**src/rtl/module_keypad_scanner_if.sv**
```systemverilog
// rtl/module_keypad_scanner_if.sv - key code valid/ready handshake between scanner and operand entry
interface module_keypad_scanner_if;
    logic [3:0] key_code;
    logic       key_valid;
    logic       key_ready;
    logic       overrun;

    modport master (
        output key_code,
        output key_valid,
        output overrun,
        input  key_ready
    );

    modport slave (
        input  key_code,
        input  key_valid,
        input  overrun,
        output key_ready
    );
endinterface

```
**src/rtl/module_keypad_scanner.sv**
```systemverilog
// rtl/module_keypad_scanner.sv - 4x4 active-low keypad scanner with tick prescaler, debounce and key handshake
module module_keypad_scanner #(
    parameter int COUNT    = 13500,
    parameter int DEBOUNCE = 8
) (
    input  logic                     clk,
    input  logic                     rst,
    input  logic [3:0]               col_in,
    output logic [3:0]               row_out,
    module_keypad_scanner_if.master  key
);

    localparam int CW = (COUNT > 1) ? $clog2(COUNT) : 1;
    localparam int DW = $clog2(DEBOUNCE + 1);
    localparam logic [CW-1:0] CNT_MAX = CW'(COUNT - 1);
    localparam logic [DW-1:0] DB_LAST = DW'(DEBOUNCE - 1);

    typedef enum logic [1:0] {
        S_SCAN,
        S_DEBOUNCE,
        S_HOLD
    } state_t;

    state_t        state_q, state_d;
    logic [1:0]    row_idx_q, row_idx_d;
    logic [1:0]    col_idx_q, col_idx_d;
    logic [DW-1:0] db_cnt_q, db_cnt_d;
    logic [DW-1:0] rel_cnt_q, rel_cnt_d;
    logic [CW-1:0] cnt;
    logic          tick;
    logic [3:0]    col_meta;
    logic [3:0]    col_s;
    logic          col_any;
    logic [1:0]    lo_col;
    logic          col_hit;
    logic          accept;

    assign tick = (cnt == CNT_MAX);

    always_ff @(posedge clk or negedge rst) begin
        if (!rst) begin
            cnt <= '0;
        end else if (tick) begin
            cnt <= '0;
        end else begin
            cnt <= cnt + 1'b1;
        end
    end

    // Pads idle high, so the synchroniser resets to "no column pressed".
    always_ff @(posedge clk or negedge rst) begin
        if (!rst) begin
            col_meta <= 4'b1111;
            col_s    <= 4'b1111;
        end else begin
            col_meta <= col_in;
            col_s    <= col_meta;
        end
    end

    assign col_any = ~&col_s;
    assign col_hit = ~col_s[col_idx_q];

    always_comb begin
        lo_col = 2'd0;
        if (!col_s[0]) begin
            lo_col = 2'd0;
        end else if (!col_s[1]) begin
            lo_col = 2'd1;
        end else if (!col_s[2]) begin
            lo_col = 2'd2;
        end else if (!col_s[3]) begin
            lo_col = 2'd3;
        end
    end

    always_ff @(posedge clk or negedge rst) begin
        if (!rst) begin
            state_q   <= S_SCAN;
            row_idx_q <= 2'd0;
            col_idx_q <= 2'd0;
            db_cnt_q  <= '0;
            rel_cnt_q <= '0;
            row_out   <= 4'b1110;
        end else begin
            state_q   <= state_d;
            row_idx_q <= row_idx_d;
            col_idx_q <= col_idx_d;
            db_cnt_q  <= db_cnt_d;
            rel_cnt_q <= rel_cnt_d;
            row_out   <= ~(4'b0001 << row_idx_d);
        end
    end

    always_comb begin
        state_d   = state_q;
        row_idx_d = row_idx_q;
        col_idx_d = col_idx_q;
        db_cnt_d  = db_cnt_q;
        rel_cnt_d = rel_cnt_q;
        accept    = 1'b0;
        if (tick) begin
            unique case (state_q)
                S_SCAN: begin
                    if (col_any) begin
                        col_idx_d = lo_col;
                        db_cnt_d  = DW'(1);
                        state_d   = S_DEBOUNCE;
                    end else begin
                        row_idx_d = row_idx_q + 2'd1;
                    end
                end
                S_DEBOUNCE: begin
                    if (col_hit) begin
                        if (db_cnt_q == DB_LAST) begin
                            accept    = 1'b1;
                            rel_cnt_d = '0;
                            state_d   = S_HOLD;
                        end else begin
                            db_cnt_d = db_cnt_q + 1'b1;
                        end
                    end else begin
                        row_idx_d = row_idx_q + 2'd1;
                        state_d   = S_SCAN;
                    end
                end
                S_HOLD: begin
                    // Only a run of DEBOUNCE high samples counts as a release.
                    if (!col_hit) begin
                        if (rel_cnt_q == DB_LAST) begin
                            rel_cnt_d = '0;
                            row_idx_d = row_idx_q + 2'd1;
                            state_d   = S_SCAN;
                        end else begin
                            rel_cnt_d = rel_cnt_q + 1'b1;
                        end
                    end else begin
                        rel_cnt_d = '0;
                    end
                end
                default: begin
                    state_d = S_SCAN;
                end
            endcase
        end
    end

    // A same-cycle handshake frees the holding slot, so the new key loads instead of overrunning.
    always_ff @(posedge clk or negedge rst) begin
        if (!rst) begin
            key.key_code  <= 4'd0;
            key.key_valid <= 1'b0;
            key.overrun   <= 1'b0;
        end else begin
            key.overrun <= 1'b0;
            if (accept) begin
                if (!key.key_valid || key.key_ready) begin
                    key.key_code  <= {row_idx_q, col_idx_q};
                    key.key_valid <= 1'b1;
                end else begin
                    key.overrun <= 1'b1;
                end
            end else if (key.key_valid && key.key_ready) begin
                key.key_valid <= 1'b0;
            end
        end
    end

endmodule

```
**src/flat_wrapper.sv**
```systemverilog
// flat-port wrapper written by rule: the top's interface ports become plain ports
module module_keypad_scanner_flat 
#(
    parameter int COUNT    = 13500,
    parameter int DEBOUNCE = 8
)
  (clk, rst, col_in, row_out, key_key_code, key_key_valid, key_overrun, key_key_ready);
  module_keypad_scanner_if key_i ();
  input  logic clk;
  input  logic rst;
  input  logic [3:0] col_in;
  output logic [3:0] row_out;
  output wire logic [$bits(key_i.key_code)-1:0] key_key_code;
  output wire logic [$bits(key_i.key_valid)-1:0] key_key_valid;
  output wire logic [$bits(key_i.overrun)-1:0] key_overrun;
  input wire logic [$bits(key_i.key_ready)-1:0] key_key_ready;
  assign key_key_code = key_i.key_code;
  assign key_key_valid = key_i.key_valid;
  assign key_overrun = key_i.overrun;
  assign key_i.key_ready = key_key_ready;
  module_keypad_scanner #(.COUNT(COUNT), .DEBOUNCE(DEBOUNCE)) u_core (.clk(clk), .rst(rst), .col_in(col_in), .row_out(row_out), .key(key_i));
endmodule
```
**config.mk**
```make
export PLATFORM = asap7
export DESIGN_NAME = module_keypad_scanner_flat
export DESIGN_NICKNAME = d
export VERILOG_FILES = /design/src/rtl/module_keypad_scanner_if.sv /design/src/rtl/module_keypad_scanner.sv /design/src/flat_wrapper.sv
export SDC_FILE = /design/constraint.sdc
export NUM_CORES = 1
export LEC_CHECK = 0
export BUFFER_PORTS_ARGS = -buffer_cell BUFx2_ASAP7_75t_R
export CAP_MARGIN = 10
export CORE_MARGIN = 2
export CORE_UTILIZATION = 54
export CORNER = TC
export CTS_CLUSTER_SIZE = 10
export DETAILED_ROUTE_END_ITERATION = 16
export PLACE_DENSITY = 0.77
export SLEW_MARGIN = 20
export SYNTH_ARGS = -nofsm -noshare
export SYNTH_HDL_FRONTEND = slang
export SYNTH_SLANG_ARGS = --single-unit
```
**constraint.sdc**
```tcl
# times in ps, capacitances in fF
create_clock -name clk -period 310 [get_ports clk]
set_input_delay 0 -clock clk [delete_from_list [all_inputs] [get_ports clk]]
set_output_delay 0 -clock clk [all_outputs]
set_load 3 [all_outputs]
```
---- Word level (Yosys, flattened, before mapping) ----
Index checks and enable logic that the tools add are counted.
word-level totals
  bits in writable memories ............... 0
  logic and storage cells ................. 84
  memory bits (read-only) ................. 0
  memories kept ........................... 0
  output and inout port bits .............. 10
  bits in registers ....................... 46
  bits in latches ......................... 0
cells by class
  $mul .................................... 0
  multiplexer cells ....................... 37
  $lt $le $gt $ge ......................... 1
  bitwise logic cells ..................... 2
  div/mod/pow operators ................... 0
  reductions and logical operators ........ 14
  shift operators ......................... 1
  $add $sub $neg .......................... 4
  eq/ne operators ......................... 13
operators by type and width
  kind                                                                          number
  2-bit two-way mux                                                             14
  4-bit two-way mux                                                             7
  4-bit case mux with 2 select lines                                            2
  14-bit by 1-bit adder with 14-bit output, second input constant               1
  14-bit == test, second input constant                                         1
  14-bit two-way mux                                                            1
  2-bit case mux with 3 select lines                                            2
  1-bit two-way mux                                                             10
  5-bit AND reduction                                                           2
  4-bit by 1-bit adder with 4-bit output, second input constant                 2
  4-bit by 3-bit == test with 1-bit output, second input constant               2
  2-bit inequality test, second input constant                                  4
  4-bit AND reduction                                                           2
  2-bit by 1-bit inequality test with 1-bit output, second input constant       3
  2-bit nonzero test                                                            3
  4-bit NOT                                                                     1
  2-bit AND reduction                                                           2
  1-bit by 2-bit left shift with 4-bit output, first input constant             1
  2-bit by 3-bit less-than comparator with 1-bit output, second input constant  1
  3-bit by 1-bit inequality test with 1-bit output, second input constant       1
  3-bit AND reduction                                                           1
  2-bit by 1-bit adder with 2-bit output, second input constant                 1
  1-bit binary-select mux with 2-bit select                                     1
  2-bit by 1-bit == test with 1-bit output, second input constant               1
  6 further kinds                                                               6

---- Logic depth before layout (Yosys ltp) ----
Gate-level depths: netlist of run 1.
  word-level depth ........................ 7
  mapped depth ............................ 9
  mapped depth without buffers ............ 6

---- Worst setup path before layout of run 1 ----
No wires, ideal clock.
  path type ............................... reg2reg
  from .................................... register u_core.cnt[0]
  to ...................................... register u_core.cnt[13]
  arrival ................................. 327.9 ps
  buffers on the path ..................... 0
  library setup time ...................... 18.5 ps
  setup slack ............................. -36.4 ps
  stages on the path, launching flop included .. 7
  path through ............................ DFFASRHQNx1 -> OR5x1 -> OR5x1 -> OR3x1 -> OR3x1 -> XOR2x2 -> AND2x4
on the way
  word-level cells in the longest chain between the ends .. 2
  elaborated cells between the ends (all ways) .. 3
  classes of those cells .................. 1 x add/sub; 1 x eq/ne; 1 x mux
RTL lines
  item                                                                               line                                                      RTL
  start, declared                                                                    module_keypad_scanner.sv:29                               logic [CW-1:0] cnt;
  start signal, assigned                                                             module_keypad_scanner.sv:46                               cnt <= cnt + 1'b1;
  14-bit by 1-bit adder with 14-bit output / 14-bit == test (equally long branches)  module_keypad_scanner.sv:46, module_keypad_scanner.sv:38
  14-bit two-way mux *                                                               module_keypad_scanner.sv:43                               end else if (tick) begin
Every way passes the cells marked *; elsewhere a longest branch is shown, timed or not.
A chain may end at the register's enable or synchronous reset.

---- Final worst setup path of run 1 ----
  from .................................... register u_core.cnt[4]
  to ...................................... register u_core.cnt[13]
Same word-level chain as after synthesis.

==> results of run 1 <==
==> flip-flops by register name, indices dropped and copies added (netlist names) <==
name and count:
u_core.key.key_valid 1, u_core.row_idx_q 2, u_core.col_s 4, u_core.rel_cnt_q 4, u_core.cnt 14, u_core.col_idx_q 2, u_core.key.overrun 1, u_core.db_cnt_q 4
u_core.key.key_code 4, u_core.row_out 4, u_core.state_q 2, u_core.col_meta 4
==> metal layers <==
metal,global-route usage,share of wire,up-vias
M6,0,0,0
M5,0.01514,0.025,0
M2,0.1045,0.33,1303
M1,-,-,896
M7,0,0,-
M3,0.1182,0.57,106
M4,0.01646,0.077,14
==> stage by stage <==
step	util	power (uW)	setup TNS, ps
2_1_floorplan	-	121.1	-45.52
3_5_place_dp	0.6603	126.5	0
4_1_cts	0.7060	222.1	0
3_3_place_gp	0.6603	126.3	0
6_report	0.7118	222.5	0
5_1_grt	0.7118	228.5	-3.593
==> power by group through the flow <==
| stage | sequential [uW] | combinational (uW) | clock (uW) |
|---|---|---|---|
| 2_1_floorplan | 115 | 6.42 | 0 |
| 3_3_place_gp | 115 | 11.5 | 0 |
| 3_5_place_dp | 115 | 11.6 | 0 |
| 4_1_cts | 111 | 16.7 | 94.8 |
| 5_1_grt | 111 | 18.5 | 99.4 |
| 6_report | 111 | 17.3 | 94.6 |
==> timing repair <==
action	4_1_cts	5_1_grt
endpoints found under the hold margin	37	1
hold buffers	25	1
pin swaps	0	3
setup buffers	1	3
setup endpoints to repair	3	3
==> worst max-delay path, stage by stage (launching register included) <==
cell and delay (ps):
DFFASRHQNx1 73, OR5x1 50, OR5x1 44, OR3x1 33
OR3x1 33, XOR2x2 36, AND2x4 18
==> cells by family after synthesis <==
| family | after synthesis | share of synthesized area |
|---|---|---|
| AND/OR/NAND/NOR | 79 | 0.2259 |
| AO/OA/AOI/OAI | 48 | 0.1538 |
| flip-flops | 46 | 0.5318 |
| buffers and inverters | 38 | 0.05780 |
| XOR/XNOR | 6 | 0.02935 |
| other | 1 | 0.001334 |
==> layout make-up <==
type	instances	area share
Tie cell	46	0.04842
Clock buffer	6	0.01368
Clock inverter	2	0.004561
Inverter	30	0.03158
Timing Repair Buffer	64	0.1200
Sequential cell	46	0.4196
Tap cell	56	0.03930
Multi-Input combinational cell	133	0.3228
==> cells in the final DEF, fill, tap and decap left out, types with 10 or more instances in the layout <==
cell type / n
NAND2x1: 20
AND3x1: 10
BUFx3: 22
INVx1: 30
DFFASRHQNx1: 46
OA21x2: 15
AO21x1: 15
BUFx2: 47
TIEHIx1: 46
OR3x1: 11
==> path summary, 6_finish.rpt <==
| path | from | end | slack, ps | cells after the start |
|---|---|---|---|---|
| min reg2reg | u_core.col_meta[2]$_DFF_PN1_ | u_core.col_s[2]$_DFF_PN1_ | 45 | 1 |
| max reg2reg | u_core.cnt[4]$_DFF_PN0_ | u_core.cnt[13]$_DFF_PN0_ | 6 | 6 |
| min in group asynchronous | rst | u_core.row_out[3]$_DFF_PN1_ | 15 | 6 |
| max | u_core.cnt[4]$_DFF_PN0_ | u_core.cnt[13]$_DFF_PN0_ | 6 | 6 |
| min | col_in[0] | u_core.col_meta[0]$_DFF_PN1_ | 3 | 5 |
| max in group asynchronous | rst | u_core.col_s[1]$_DFF_PN1_ | 202 | 6 |
==> flow_summary.yaml, run 1 <==
die:
  placementRows: 28
  fp.dieW_um: 11.79
  fp.coreArea_um2: 58.38
  initial_utilization: 0.5617
  dieArea_um2: 139.1
  die_height_um: 11.79
  ios: 17
sta:
  period_share: 0.9810
  finalSetupViolations: 0
  fin_crit_ps: 304.1
  timing.fmax_mhz: 3288
  skew_ps: 5.784
  worst-slew-pin-transition_ps: 131.9
  maxSlewViolCount: 0
  rsz0062_at_grt: "true"
  setup_slack_ps: 5.893
  whs_ps: 3.045
  slew_headroom: 0.5878
  hold_violations: 0
grt:
  overflow: 0
  first_global_vias: 2156
  grt_pass1_wl_um: 961
  grt_use_total: 0.05268
  grt_max_degree: 29
cts:
  cts_buffers: 5
  clock_latency_ps: 57
  cts_sinks: 46
  cts.clk_slew.worst_paths_ps: 45
  cts_resized: 0
  htreeDepth: 2
  clockBufferDepth: 2
  cts_tree: "done"
  root_buffer: "BUFx2"
setup_path:
  cp.arrival_ps: 346
  crit_required_ps: 352
  cp-start-kind: "flop"
  crit_path_max_fanout: 3
  end_kind: "flop"
  critPathKind: "reg2reg"
routing:
  drt-total-wl_um: 600
  viasPerCell: 6.055
  m3WireLength_um: 339
  drc_errors: 0
  m2Wirelength_um: 198
  postRouteAntennaNets: 0
  vias: 2319
  m4_wirelength_um: 46
  drt_iter0_markers: 49
  avgRoutedWirePerCell_um: 1.567
  drt_pre_antenna_iters: 3
power_and_ir_drop:
  pwr-share-clk: 0.425
  power_density_mw_per_mm2: 5354
  swShare: 0.3267
  combPwrFrac: 0.078
  p_leak_uw: 0.03354
  power_frac_seq: 0.497
  p_int_uw: 149.8
  switchingPower_uw: 72.69
  ir_drop_mv: 2.188
synth:
  syn-cell-area_um2: 32.79
  synth_common_cells: "46 x DFFASRHQNx1, 30 x INVx1, 20 x NAND2x1"
  yosys_warnings: 1
  synth_top_area_frac: 0.5318
  ys_top_cells_by_area: "DFFASRHQNx1 53%, NAND2x1 5.3%, OA21x2 4.7%, AO21x1 4.0%, INVx1 4.0%"
  ys_ff_latch: 46
  synth_cell_types: 23
  syn_inst: 218
  synth_ff_type: "DFFASRHQNx1"
  post-synth-top-count-cell: "DFFASRHQNx1"
  yosysSeqAreaShare: 0.5318
  synthArstFlopShare: 1.000
  syn_avg_cell_area_um2: 0.1504
  yosysTopAreaCell: "DFFASRHQNx1"
layout:
  design_area_um2: 41.55
  ff_latch_area_um2: 17.44
  area_growth_pct: 26.72
  stdcell_count: 383
  multi_input_area_um2: 13.41
  n_fill_cell: 315
  antenna_cells: 0
  fin_nets: 333
  drive_gt1_frac: 0.3547
placed_design:
  place_congestion: 0.5334
  place_ws_ps: 5.082
  io_buffers: 16
  dpl.cell_count: 345
  post_dp_cell_area_um2: 38.55
  hpwl_um: 416.4
hold_path:
  hp-class: "in2reg"
job:
  timing.max_cap.violations: 0
outcome:
  status: "finished clean"
Power figures use the tool's default switching activity.
==> inputs of run 2 (changes only) <==
CORE_UTILIZATION = 45   (was 54)
PLACE_DENSITY = 0.78   (was 0.77)
==> run 2 against run 1 <==
Compared with the run above: core utilization decreased by 13 points; highest routed layer unchanged; largest cell class unchanged; via count decreased by 3.0%; total power decreased by 3.8%.
==> flow_summary.yaml, run 2 (synthesized netlist as in run 1, its figures left out) <==
grt:
  grt_pass1_wl_um: 925
  grt_max_degree: 23
  overflow: 0
  first_global_vias: 2155
  grt_use_total: 0.04599
setup_path:
  crit_slowest_cell: "DFFASRHQNx1"
  r2r_slack_ps: 4
  max_stage_delay_ps: 76
  crit_chain: "OR4x1 -> OR5x1 -> OR2x2 -> OR4x1 -> OAI21x1 -> OA21x2"
  critPathKind: "reg2reg"
  crit_path_max_fanout: 5
  cp-start-kind: "flop"
  cp.arrival_ps: 347
  crit_path_frequent_cell: "OR4x1"
  crit_required_ps: 351
  end_kind: "flop"
routing:
  drt-total-wl_um: 553
  avgRoutedWirePerCell_um: 1.425
  m4_wirelength_um: 43
  postRouteAntennaNets: 0
  m3WireLength_um: 300
  drc_errors: 0
  m2Wirelength_um: 194
  drt_iter0_markers: 40
  viasPerCell: 5.796
  drt_pre_antenna_iters: 2
  routed.top_layer: "M5"
  vias: 2249
die:
  placementRows: 31
  ios: 17
  dieArea_um2: 157.2
  initial_utilization: 0.4621
  fp.dieW_um: 12.54
  fp.coreArea_um2: 70.96
  die_height_um: 12.54
sta:
  skew_ps: 5.714
  rsz0062_at_grt: "false"
  setup_slack_ps: 4.098
  worst-slew-pin-transition_ps: 101.3
  finalSetupViolations: 0
  hold_violations: 0
  whs_ps: 4.884
  maxSlewViolCount: 0
  fin_crit_ps: 305.9
  timing.fmax_mhz: 3269
  period_share: 0.9868
  slew_headroom: 0.6834
layout:
  fin_nets: 332
  mostFrequentLayoutCells: "46 x BUFx2, 46 x DFFASRHQNx1, 46 x TIEHIx1"
  n_fill_cell: 413
  drive_gt1_frac: 0.3558
  regMostFlops: "u_core.cnt"
  largest_reg_flops: 14
  area_growth_pct: 26.86
  antenna_cells: 0
cts:
  cts_buffers: 5
  cts.clk_slew.worst_paths_ps: 41
  clockBufferDepth: 2
  cts_sinks: 46
  clock_latency_ps: 57
  cts_tree: "done"
  htreeDepth: 2
  root_buffer: "BUFx2"
placed_design:
  io_buffers: 16
  place_congestion: 0.5388
  hpwl_um: 410.1
  place_ws_ps: 8.309
power_and_ir_drop:
  p_total_uw: 214.1
  ir_drop_mv: 1.771
  p_leak_uw: 0.03338
  power_density_mw_per_mm2: 5147
job:
  timing.max_cap.violations: 0
outcome:
  status: "finished clean"
hold_path:
  hp-class: "in2reg"
run 2: cell count changes in the layout (fill, tap and decap cells not counted):
cell and delta:
BUFx8 +1, INVx3 +1, AO21x2 +1, INVx6 -1, AO21x1 -1, BUFx10 -1
BUFx2 -1
run 2: worst max-delay path, delay by kind of cell, from the launching register on:
kind             cells  cell delay [ps]
AO/OA/AOI/OAI        2               39
AND/OR/NAND/NOR      4              174
flip-flops           1               76
run 2: where the power goes:
part / internal [uW] / switching (uW) / leakage, uW
registers: 110 / 0.975 / 0.00719
clock network: 30.0 / 56.5 / 0.000733
logic: 6.27 / 10.8 / 0.0255
run 2: layer usage:
metal  vias up  track usage
M1         894            -
M2        1236      0.08895
M3         105       0.1029
M4          14      0.01424
M5           0      0.01621
M6           0            0
M7           -            0
run 2: final cells by class:
type / count / area [um^2] / share of cell area
sequential: 46 / 17.44 / 0.4192
inverter: 30 / 1.312 / 0.03155
tap: 62 / 1.808 / 0.04346
tie: 46 / 2.012 / 0.04837
clock buffer: 6 / 0.5395 / 0.01297
multi-input combinational: 133 / 13.43 / 0.3228
clock inverter: 2 / 0.1458 / 0.003505
timing repair buffer: 63 / 4.913 / 0.1181
run 2: final timing paths:
| kind | from | to | cells after the start |
|---|---|---|---|
| max | u_core.cnt[4]$_DFF_PN0_ | u_core.db_cnt_q[1]$_DFFE_PN0P_ | 6 |
| min | col_in[2] | u_core.col_meta[2]$_DFF_PN1_ | 5 |
| max reg2reg | u_core.cnt[4]$_DFF_PN0_ | u_core.db_cnt_q[1]$_DFFE_PN0P_ | 6 |
| min reg2reg | u_core.col_meta[0]$_DFF_PN1_ | u_core.col_s[0]$_DFF_PN1_ | 1 |
| max in group asynchronous | rst | u_core.col_meta[2]$_DFF_PN1_ | 6 |
| min in group asynchronous | rst | u_core.row_out[0]$_DFF_PN0_ | 6 |
run 2: stage by stage:
step	utilization	instance area [um^2]	std cells	TNS, ps
finish	0.5862	41.60	388	0
global route	0.5862	41.60	388	0
CTS	0.5835	41.41	386	0
detailed placement	0.5482	38.90	353	0
global placement	0.5482	38.90	353	0
floorplan	-	34.85	263	-45.52
run 2: repair_timing:
item,in CTS,in global routing
setup endpoints to repair,2,3
hold buffers,25,0
gates resized for setup,0,1
setup buffers,0,2
hold endpoints to repair,39,0
pin swaps,2,4
==> inputs of run 3 (changes only) <==
CORE_MARGIN = 2.5   (was 2)
==> run 3 against run 2 <==
Compared with the run above: the run now ends with negative hold slack unresolved; global-route usage down 0.75 points; cell count down 1.8%; count of clock-buffer cells in the layout stayed put; critical endpoint is now u_core.cnt[13]$_DFF_PN0_; largest power group unchanged; highest routed layer unchanged.
==> flow_summary.yaml, run 3 (synthesized netlist as in run 1, its figures left out) <==
placed_design:
  dpl.cell_count: 349
  io_buffers: 16
  hpwl_um: 407.9
  place_congestion: 0.5435
  post_dp_cell_area_um2: 38.67
  place_ws_ps: 5.119
grt:
  overflow: 0
  grt_use_total: 0.03852
  grt_max_degree: 38
  grt_pass1_wl_um: 922
  first_global_vias: 2078
power_and_ir_drop:
  p_leak_uw: 0.03272
  ir_drop_mv: 1.951
  power_density_mw_per_mm2: 5010
  p_total_uw: 205.7
cts:
  htreeDepth: 2
  cts_sinks: 46
  root_buffer: "BUFx2"
  clockBufferDepth: 2
  clock_latency_ps: 56
  cts_buffers: 5
  cts.clk_slew.worst_paths_ps: 41
  cts_tree: "done"
die:
  fp.dieW_um: 13.54
  dieArea_um2: 183.2
  placementRows: 30
  ios: 17
  die_height_um: 13.54
  fp.coreArea_um2: 68.67
  initial_utilization: 0.4775
layout:
  n_fill_cell: 388
  regMostFlops: "u_core.cnt"
  drive_gt1_frac: 0.3458
  multi_input_area_um2: 13.43
  stdcell_count: 381
  fin_nets: 327
  design_area_um2: 41.06
  ff_latch_area_um2: 17.44
  antenna_cells: 0
  largest_reg_flops: 14
  mostFrequentLayoutCells: "46 x DFFASRHQNx1, 46 x TIEHIx1, 44 x BUFx2"
  area_growth_pct: 25.21
outcome:
  violations: "negative hold slack"
  status: "finished with violations"
setup_path:
  crit_required_ps: 351
  cp-start-kind: "flop"
  cp.arrival_ps: 348
  crit_path_max_fanout: 4
  critPathKind: "reg2reg"
  end_kind: "flop"
sta:
  setup_slack_ps: 2.520
  final.setup.tns_ps: 0
  slew_headroom: 0.4259
  finalSetupViolations: 0
  skew_ps: 5.333
  maxSlewViolCount: 0
  rsz0062_at_grt: "true"
  fin_crit_ps: 307.5
  whs_ps: -1.114
  worst-slew-pin-transition_ps: 183.7
  hold_violations: 3
  period_share: 0.9919
  timing.fmax_mhz: 3252
routing:
  m4_wirelength_um: 45
  drt_pre_antenna_iters: 3
  drt-total-wl_um: 555
  drc_errors: 0
  m3WireLength_um: 282
  postRouteAntennaNets: 0
  avgRoutedWirePerCell_um: 1.457
  viasPerCell: 5.871
  drt_iter0_markers: 98
  m2Wirelength_um: 212
  vias: 2237
job:
  timing.max_cap.violations: 0
hold_path:
  hp-class: "in2async"
-- run 3: final cells by class --
cell class | instances | share of cell area
clock buffer | 6 | 0.01065
clock inverter | 2 | 0.003906
inverter | 30 | 0.03196
multi-input combinational | 133 | 0.3271
sequential | 46 | 0.4247
tap | 60 | 0.04261
tie | 46 | 0.04901
timing repair buffer | 58 | 0.1101
-- run 3: path summary, 6_finish.rpt --
kind | startpoint | cells after the start | to | slack [ps]
worst max-delay path | u_core.cnt[4]$_DFF_PN0_ | 6 | u_core.cnt[13]$_DFF_PN0_ | 3
worst min-delay path | rst | 3 | u_core.db_cnt_q[1]$_DFFE_PN0P_ | -1
worst max register to register | u_core.cnt[4]$_DFF_PN0_ | 6 | u_core.cnt[13]$_DFF_PN0_ | 3
worst min register to register | u_core.col_meta[3]$_DFF_PN1_ | 1 | u_core.col_s[3]$_DFF_PN1_ | 45
max in group asynchronous | rst | 4 | u_core.cnt[10]$_DFF_PN0_ | 215
min in group clk | col_in[0] | 5 | u_core.col_meta[0]$_DFF_PN1_ | 4
-- run 3: what timing repair did --
item                                    4_1_cts  5_1_grt
setup buffers                                 1        1
endpoints found under the setup margin        3        3
hold endpoints to repair                     41        0
gates cloned                                  0        0
pin swaps                                     3        3
hold buffers                                 22        0
gates resized for setup                       0        1
-- run 3: power breakdown --
part / total, uW / switching [uW] / internal [uW]
clock: 79.1 / 56.5 / 22.6
sequential: 111 / 0.954 / 110
combinational: 16.0 / 10.4 / 5.54
total: 206 / 67.9 / 138
-- run 3: worst max-delay path, cell delays in order, from the launching register on --
cell	delay (ps)
DFFASRHQNx1	78
OR5x1	48
OR5x1	45
OR3x1	34
OR3x1	34
XOR2x2	36
AND2x4	18
-- run 3: metrics by stage --
step | utilization | hold slack [ps]
floorplan | - | -26.67
global placement | 0.5631 | 5.417
detailed placement | 0.5631 | 5.524
CTS | 0.5964 | 1.634
global route | 0.5979 | 0.6480
finish | 0.5979 | -1.114
-- run 3: layer usage --
layer	part of all wire	track usage	vias to the layer above
M7	0	0	-
M6	0	0	0
M5	0.025	0.01248	0
M4	0.081	0.01312	15
M3	0.51	0.07835	85
M2	0.38	0.08319	1253
M1	-	-	884
